`config.mk`:
```
export PLATFORM = ihp-sg13g2
export DESIGN_NAME = control_mc_flat
export DESIGN_NICKNAME = d
export VERILOG_FILES = /design/src/rtl/control_pkg.sv /design/src/rtl/control_mc_if.sv /design/src/rtl/disc_reg.sv /design/src/rtl/control_mc.sv /design/src/flat_wrapper.sv
export SDC_FILE = /design/constraint.sdc
export NUM_CORES = 1
export LEC_CHECK = 0
export ABC_AREA = 1
export BUFFER_PORTS_ARGS = -buffer_cell sg13g2_buf_2
export CORE_MARGIN = 20
export CORE_UTILIZATION = 38
export DETAILED_ROUTE_END_ITERATION = 6
export GPL_TIMING_DRIVEN = 0
export PLACE_DENSITY = 0.57
export SLEW_MARGIN = 20
export SYNTH_ARGS = -nofsm -noshare
export SYNTH_HDL_FRONTEND = slang
export SYNTH_SLANG_ARGS = --single-unit
```
`constraint.sdc`:
```
create_clock -name clock -period 2.11 [get_ports clock]
set_clock_uncertainty 0.15 [all_clocks]
set_input_delay 0.1055 -clock clock [delete_from_list [all_inputs] [get_ports clock]]
set_output_delay 0.1055 -clock clock [all_outputs]
set_load 0.05 [all_outputs]
```
`src/rtl/control_pkg.sv`:
```
// Shared types and constants for the multichannel acquisition gating controller.
package control_pkg;

    typedef enum logic [2:0] {
        OP_NOP        = 3'd0,
        OP_ARM        = 3'd1,
        OP_DISARM     = 3'd2,
        OP_SET_DISC   = 3'd3,
        OP_ARM_ALL    = 3'd4,
        OP_DISARM_ALL = 3'd5,
        OP_CLR_OVF    = 3'd6,
        OP_RSVD       = 3'd7
    } op_e;

    typedef enum logic [1:0] {
        ST_RUN  = 2'd0,
        ST_FULL = 2'd1,
        ST_HOLD = 2'd2
    } gate_st_e;

    localparam logic [15:0] OVF_MAX = 16'hFFFF;

endpackage

```
`src/rtl/control_mc_if.sv`:
```
// Host command channel: valid/ready strobe, opcode, channel, threshold data, error pulse.
interface control_mc_if #(parameter int DW = 8);

    logic          cmd_valid;
    logic          cmd_ready;
    logic [2:0]    cmd_op;
    logic [3:0]    cmd_chan;
    logic [DW-1:0] cmd_data;
    logic          cmd_err;

    modport master (
        output cmd_valid, cmd_op, cmd_chan, cmd_data,
        input  cmd_ready, cmd_err
    );

    modport slave (
        input  cmd_valid, cmd_op, cmd_chan, cmd_data,
        output cmd_ready, cmd_err
    );

endinterface

```
`src/rtl/disc_reg.sv`:
```
// One channel's discriminator threshold; the low LSBZ bits always read as zero.
module disc_reg #(
    parameter int DW   = 8,
    parameter int LSBZ = 3
) (
    input  logic          clock,
    input  logic          reset_n,
    input  logic          load,
    input  logic [DW-1:0] data,
    output logic [DW-1:0] value
);

    localparam logic [DW-1:0] KEEP = {DW{1'b1}} << LSBZ;

    always_ff @(posedge clock or negedge reset_n) begin
        if (!reset_n)
            value <= '0;
        else if (load)
            value <= data & KEEP;
    end

endmodule

```
`src/rtl/control_mc.sv`:
```
// Multichannel acquisition controller: host command decode, per-channel arming and
// thresholds, and a fifo_full gating FSM with a holdoff before acquisition reopens.
//
//   state | meaning
//   RUN   | acquisition open for armed channels
//   FULL  | downstream FIFO full, all channels disabled
//   HOLD  | FIFO drained, counting down holdoff before reopening
module control_mc
    import control_pkg::*;
#(
    parameter int NCH     = 4,
    parameter int DW      = 8,
    parameter int LSBZ    = 3,
    parameter int HOLDOFF = 16
) (
    input  logic              clock,
    input  logic              reset_n,
    control_mc_if.slave       cmd,
    input  logic              fifo_full,
    output logic [NCH-1:0]    disableout,
    output logic [NCH*DW-1:0] discriminator,
    output logic [15:0]       ovf_count
);

    localparam logic [4:0] NCH_W     = 5'(NCH);
    localparam logic [7:0] HOLD_LOAD = 8'(HOLDOFF - 1);

    logic           ready_q, err_q, ff_q;
    logic [NCH-1:0] armed_q, armed_d, sel;
    logic [15:0]    ovf_q, ovf_d;
    gate_st_e       state_q, state_d;
    logic [7:0]     cnt_q, cnt_d;
    op_e            op;
    logic           accept, chan_ok, chan_op, bad, fill_rise, run_open;

    assign op        = op_e'(cmd.cmd_op);
    assign accept    = cmd.cmd_valid & ready_q;
    assign chan_ok   = {1'b0, cmd.cmd_chan} < NCH_W;
    assign chan_op   = (op == OP_ARM) || (op == OP_DISARM) || (op == OP_SET_DISC);
    assign bad       = accept & ((chan_op & ~chan_ok) | (op == OP_RSVD));
    assign fill_rise = fifo_full & ~ff_q & (|armed_q);

    // Out-of-range channels decode to an all-zero select, so they touch nothing.
    always_comb begin
        sel = '0;
        for (int i = 0; i < NCH; i++)
            sel[i] = chan_ok && (cmd.cmd_chan == 4'(i));
    end

    always_comb begin
        armed_d = armed_q;
        if (accept) begin
            case (op)
                OP_ARM:        armed_d = armed_q | sel;
                OP_DISARM:     armed_d = armed_q & ~sel;
                OP_ARM_ALL:    armed_d = '1;
                OP_DISARM_ALL: armed_d = '0;
                default:       armed_d = armed_q;
            endcase
        end
    end

    // A clear that coincides with a new overflow keeps that overflow.
    always_comb begin
        ovf_d = ovf_q;
        if (accept && (op == OP_CLR_OVF))
            ovf_d = fill_rise ? 16'd1 : 16'd0;
        else if (fill_rise && (ovf_q != OVF_MAX))
            ovf_d = ovf_q + 16'd1;
    end

    always_ff @(posedge clock or negedge reset_n) begin
        if (!reset_n) begin
            ready_q <= 1'b0;
            err_q   <= 1'b0;
            ff_q    <= 1'b0;
            armed_q <= '0;
            ovf_q   <= '0;
        end else begin
            ready_q <= 1'b1;
            err_q   <= bad;
            ff_q    <= fifo_full;
            armed_q <= armed_d;
            ovf_q   <= ovf_d;
        end
    end

    always_ff @(posedge clock or negedge reset_n) begin
        if (!reset_n) begin
            state_q <= ST_RUN;
            cnt_q   <= '0;
        end else begin
            state_q <= state_d;
            cnt_q   <= cnt_d;
        end
    end

    always_comb begin
        state_d = state_q;
        cnt_d   = cnt_q;
        case (state_q)
            ST_RUN:
                if (fifo_full) state_d = ST_FULL;
            ST_FULL:
                if (!fifo_full) begin
                    state_d = ST_HOLD;
                    cnt_d   = HOLD_LOAD;
                end
            ST_HOLD:
                if (fifo_full)
                    state_d = ST_FULL;
                else if (cnt_q == 8'd0)
                    state_d = ST_RUN;
                else
                    cnt_d = cnt_q - 8'd1;
            default:
                state_d = ST_RUN;
        endcase
    end

    // fifo_full gates combinationally so a full FIFO closes every channel at once.
    assign run_open   = (state_q == ST_RUN) && !fifo_full;
    assign disableout = ~(armed_q & {NCH{run_open}});

    for (genvar i = 0; i < NCH; i++) begin : g_disc
        disc_reg #(.DW(DW), .LSBZ(LSBZ)) u_disc (
            .clock   (clock),
            .reset_n (reset_n),
            .load    (accept && (op == OP_SET_DISC) && sel[i]),
            .data    (cmd.cmd_data),
            .value   (discriminator[i*DW +: DW])
        );
    end

    assign cmd.cmd_ready = ready_q;
    assign cmd.cmd_err   = err_q;
    assign ovf_count     = ovf_q;

endmodule

```
`src/flat_wrapper.sv`:
```
// flat-port wrapper written by rule: the top's interface ports become plain ports
module control_mc_flat import control_pkg::*;
#(
    parameter int NCH     = 4,
    parameter int DW      = 8,
    parameter int LSBZ    = 3,
    parameter int HOLDOFF = 16
)
  (clock, reset_n, fifo_full, disableout, discriminator, ovf_count, cmd_cmd_valid, cmd_cmd_op, cmd_cmd_chan, cmd_cmd_data, cmd_cmd_ready, cmd_cmd_err);
  control_mc_if #(.DW(DW)) cmd_i ();
  input  logic clock;
  input  logic reset_n;
  input  logic fifo_full;
  output logic [NCH-1:0] disableout;
  output logic [NCH*DW-1:0] discriminator;
  output logic [15:0] ovf_count;
  input wire logic [$bits(cmd_i.cmd_valid)-1:0] cmd_cmd_valid;
  input wire logic [$bits(cmd_i.cmd_op)-1:0] cmd_cmd_op;
  input wire logic [$bits(cmd_i.cmd_chan)-1:0] cmd_cmd_chan;
  input wire logic [$bits(cmd_i.cmd_data)-1:0] cmd_cmd_data;
  output wire logic [$bits(cmd_i.cmd_ready)-1:0] cmd_cmd_ready;
  output wire logic [$bits(cmd_i.cmd_err)-1:0] cmd_cmd_err;
  assign cmd_i.cmd_valid = cmd_cmd_valid;
  assign cmd_i.cmd_op = cmd_cmd_op;
  assign cmd_i.cmd_chan = cmd_cmd_chan;
  assign cmd_i.cmd_data = cmd_cmd_data;
  assign cmd_cmd_ready = cmd_i.cmd_ready;
  assign cmd_cmd_err = cmd_i.cmd_err;
  control_mc #(.NCH(NCH), .DW(DW), .LSBZ(LSBZ), .HOLDOFF(HOLDOFF)) u_core (.clock(clock), .reset_n(reset_n), .cmd(cmd_i), .fifo_full(fifo_full), .disableout(disableout), .discriminator(discriminator), .ovf_count(ovf_count));
endmodule
```
After elaboration in Yosys (flattened, before gate mapping)
Cells that the tools add are included.
- bits in registers: 53
- logic and storage cells: 83
- add/sub/neg operators: 2
- order comparisons: 1
- eq/ne operators: 18
- muxes and demuxes: 13
- bitwise logic cells: 13
- reductions and logical operators: 25
- operators with widths (operator ; number):
    16-bit 2-to-1 mux ; 2
    8-bit 2-to-1 mux ; 3
    16-bit by 1-bit adder with 16-bit output (second input constant) ; 1
    16-bit inequality test (second input constant) ; 1
    4-bit case mux with 4 select lines ; 1
    8-bit case mux with 2 select lines ; 1
    3-bit == test (second input constant) ; 4
    1-bit logical AND ; 12
    4-bit bitwise AND ; 2
    4-bit by 2-bit == test with 1-bit output (second input constant) ; 2
    8-bit logical NOT ; 1
    2-bit 2-to-1 mux ; 4
    2-bit inequality test (second input constant) ; 4
    4-bit NOT ; 2
    8-bit by 1-bit subtractor with 8-bit output (second input constant) ; 1
    3-bit by 2-bit == test with 1-bit output (second input constant) ; 2
    2-bit case mux with 3 select lines ; 1
    1-bit bitwise AND ; 5
    4-bit by 1-bit == test with 1-bit output (second input constant) ; 1
    4-bit logical NOT ; 1
    4-bit by 3-bit < comparator with 1-bit output (second input constant) ; 1
    4-bit OR ; 1
    4-bit AND reduction ; 1
    2-bit nonzero test ; 2
    other kinds (14) ; 16

Logic depth before layout (Yosys ltp)
- word-level depth: 6
- gate-level depth with buffers: 15

Cells and area by module
From an unflattened synthesis, not the netlist that was laid out.
- cells, all modules: 341
- area, all modules: 5056.5 um^2
- by module, submodules not included (module ; instances ; cells an instance ; area an instance (um^2) ; sequential area each (um^2)):
    control_mc ; 1 ; 241 ; 3336.5 ; 1616.6
    disc_reg ; 4 ; 25 ; 430.0 ; 244.9

Worst setup path after synthesis
No wires, ideal clock.
- kind: register to register
- start point: register u_core.ovf_q[0] (netlist: u_core.ovf_count[0])
- end point: register u_core.ovf_q[4] (netlist: u_core.ovf_count[4])
- arrival: 1805 ps
- required time: 1840 ps
- path slack: 35 ps
- cell stages (with the launch flop): 12
- period minus slack after synthesis: 2075 ps
- cell sequence: dfrbpq_1 nand2_2 nor3_2 nand4_1 nor3_2 nand4_1 nor3_2 nand3_1 nand2_2 buf_8 nand3_1 nand2_1
- word-level cells in the longest chain between the ends: 3
- elaborated cells between the ends (all ways): 6
- ends and longest elaborated chain (element ; RTL line ; source):
    start: declaration ; control_mc.sv:30 ; logic [15:0] ovf_q, ovf_d;
    start signal: assignment ; control_mc.sv:84 ; ovf_q <= ovf_d;
    16-bit by 1-bit adder with 16-bit output or 16-bit inequality test (tied branches) ; control_mc.sv:69, control_mc.sv:68 ;
    16-bit 2-to-1 mux or 1-bit logical AND (tied branches) ; control_mc.sv:68 ; else if (fill_rise && (ovf_q != OVF_MAX))
    16-bit 2-to-1 mux or 2-bit nonzero test (tied branches) ; - ;
Several ways; a longest one is shown, not always the timed one. The select of a mux whose other input is x is not followed.
A chain may end at the register's enable or synchronous reset.

Worst setup path in the final report
- start point: register u_core.ovf_q[0] (netlist: u_core.ovf_count[0])
- end point: register u_core.ovf_q[5] (netlist: u_core.ovf_count[5])
Same word-level chain as after synthesis.

==> flow_summary.json <==
{
  "wl_metal4_um": 76,
  "hp-class": "in -> async",
  "portBuffers": 57,
  "place_hpwl_um": 7300,
  "hold_violations": 0,
  "rrSetupSlack_ps": 180,
  "fin_setup_tns_ps": 0,
  "clk_pin_slew_ps": 50,
  "synthToLayoutAreaGrowth_pct": 24.7,
  "drv_fanout": 0,
  "cts.path.max_buffers": 2,
  "gp_congestion": 0.532,
  "criticalPathCategory": "reg -> reg",
  "synth_warnings": 1,
  "ir_worst_vdd_v": 0.00311,
  "antenna_found_initial": 0,
  "worstMarginPinSlew_ps": 552,
  "synth_top_cells_by_count": "dfrbpq_1 (53), inv_1 (34), nand2_1 (33)",
  "wl_metal3_um": 4710,
  "synth_top_cells_by_area": "dfrbpq_1 (55%), mux2_1 (7.6%), nand2_1 (5.0%)",
  "ioPinCount": 73,
  "ys.flop_type": "dfrbpq_1",
  "synth-simple-area-share": 0.216,
  "drcViolationCount": 0,
  "yosysTopAreaCell": "dfrbpq_1",
  "grt_max_degree": 9,
  "post-route-util": 0.502,
  "dpl-instance-area_um2": 5460,
  "crit_start": "u_core.ovf_count[0]",
  "finalCritPeriodShare": 0.913,
  "whs_ps": 31.7,
  "post-synth-top-count-cell": "dfrbpq_1",
  "rows": 28,
  "die-height_um": 152,
  "final_area_um2": 5920,
  "cts_htree_levels": 3,
  "setup_ws_ps": 184,
  "clock-sinks": 53,
  "nNetsFinal": 428,
  "chipWidth_um": 152,
  "drtIter0Drc": 93,
  "dieArea_um2": 23000,
  "core_area_um2": 11800,
  "power_mw": 2.22,
  "cp.required_ps": 2080,
  "synth_compound_area_frac": 0.0615,
  "start_util": 0.403,
  "netlist_instances": 284,
  "cp.arrival_ps": 1890,
  "grtUsageTotal": 0.0582,
  "critPathCaptureType": "flop",
  "cts_buffers": 9,
  "dr_total_vias": 2207,
  "fmax_mhz": 519,
  "drtAntennaViolNets": 0,
  "maxCapViolCount": 0,
  "first_pass_iters": 4,
  "clk-insertion-delay-late_ps": 230,
  "place_ws_ps": -363,
  "synthMuxAreaShare": 0.0765,
  "fin_crit_ps": 1930,
  "place_inst": 368,
  "powerDensity_nw_per_um2": 375,
  "relSlewSlack": 0.780,
  "setup_viol": 0,
  "drive_gt1_frac": 0.193,
  "reg2reg_from": "u_core.ovf_count[0]",
  "critPathLaunchType": "flop",
  "run_status": "finished clean",
  "synth_comb_area_leader": "simple AND/OR/NAND/NOR gates",
  "routedWlPerCell_um": 23.6,
  "ys_types": 23,
  "yosysSeqAreaShare": 0.547,
  "n_antenna_cell": 0,
  "synth-xor-area-share": 0.0275,
  "wl_um": 9670,
  "cts_tree": "done",
  "gr-total-overflow": 0,
  "yosys.area.top_type_share": 0.547,
  "grt_pass1_vias": 2325,
  "p_leak_nw": 395,
  "slew_violations": 0,
  "grt_pass1_wl_um": 15200,
  "instances_no_fill": 410,
  "cp_max_fo": 8,
  "wl_metal2_um": 4890,
  "clockRootBuffer": "buf_4",
  "nWellTaps": 0,
  "via_per_inst": 5.38,
  "syn_avg_cell_area_um2": 16.7,
  "ys_ff_latch": 53,
  "netlist_area_um2": 4750
}
[per-layer routing]
metal   part of all wire  global-route usage  up-vias
Metal3              0.49              0.0999       18
Metal2              0.51               0.137      968
Metal1                 -                   -     1221
Metal5                 0                   0        -
Metal4            0.0079                   0        0
[power breakdown]
group          switching (mW)  internal (mW)
clock network           0.213          0.162
logic                   0.232          0.117
registers              0.0453           1.45
total                   0.490           1.73
[kinds of logic after synthesis]
family,count (synthesis)
AO/OA/AOI/OAI,31
XOR/XNOR,9
buffers and inverters,51
flip-flops,53
multiplexers,20
other,2
AND/OR/NAND/NOR,118
[what timing repair did]
| item | in CTS | in global routing |
|---|---|---|
| cloned | 0 | 0 |
| hold endpoints to repair | 23 | 0 |
| setup buffers | 18 | 6 |
| endpoints found under the setup margin | 15 | 10 |
| gates resized for setup | 0 | 6 |
| hold buffers | 9 | 0 |
| pin swaps | 5 | 7 |
[layout by cell type, fill, tap and decap left out]
cell | Yosys | routed
a21oi_1 | 14 | 14
tiehi | 1 | 1
xnor2_1 | 5 | 5
nor2b_2 | 0 | 1
nor2_1 | 24 | 24
nor3_2 | 3 | 3
a22oi_1 | 6 | 6
nor4_1 | 3 | 3
xor2_1 | 4 | 4
nand3_1 | 24 | 24
dfrbpq_1 | 53 | 50
buf_2 | 0 | 59
dlygate4sd3_1 | 0 | 9
o21ai_1 | 11 | 11
buf_1 | 16 | 51
nand2b_1 | 4 | 4
mux2_1 | 20 | 20
nand2_1 | 33 | 33
nor2b_1 | 3 | 2
nand2_2 | 3 | 3
nor3_1 | 6 | 6
nand4_1 | 14 | 14
and2_1 | 1 | 1
buf_4 | 0 | 9
buf_8 | 1 | 1
inv_1 | 34 | 37
dfrbpq_2 | 0 | 3
tielo | 1 | 12
[registers in the layout, indices dropped and copies added (netlist names)]
| signal | flops |
|---|---|
| u_core.g_disc.u_disc.value | 20 |
| u_core.ff_q | 1 |
| u_core.cnt_q | 8 |
| u_core.state_q | 2 |
| u_core.ovf_count | 16 |
| u_core.cmd.cmd_ready | 1 |
| u_core.armed_q | 4 |
| u_core.cmd.cmd_err | 1 |
[area by class of cell]
cell class,count,area (um^2)
fill,681,5870
sequential,53,2600
timing repair buffer,103,936
multi-input combinational,178,1810
inverter,34,185
clock buffer,9,131
tie,13,94.3
clock inverter,3,16.3
buffer,17,140
[worst max-delay path, stage by stage, from the launching register on]
cell and delay [ps]:
dfrbpq_2 220, nand2_2 80, nor3_2 120, nand4_1 140, buf_1 120, nor3_2 100
nand4_1 160, nor3_2 130, nand3_1 100, buf_1 100, nand2_2 50, buf_8 80
buf_2 120, nand3_1 100, nand2_1 40
[final timing paths]
check                                                   end  cells past startpoint
min in group clock                        u_core.armed_q[3]                      5
max reg2reg                             u_core.ovf_count[5]                     14
min                                     u_core.ovf_count[2]                      2
min reg2reg                                 u_core.cnt_q[7]                      2
max                                     u_core.ovf_count[5]                     14
max in group asynchronous  u_core.g_disc[0].u_disc.value[7]                      4
(Power assumes the default switching activity.)
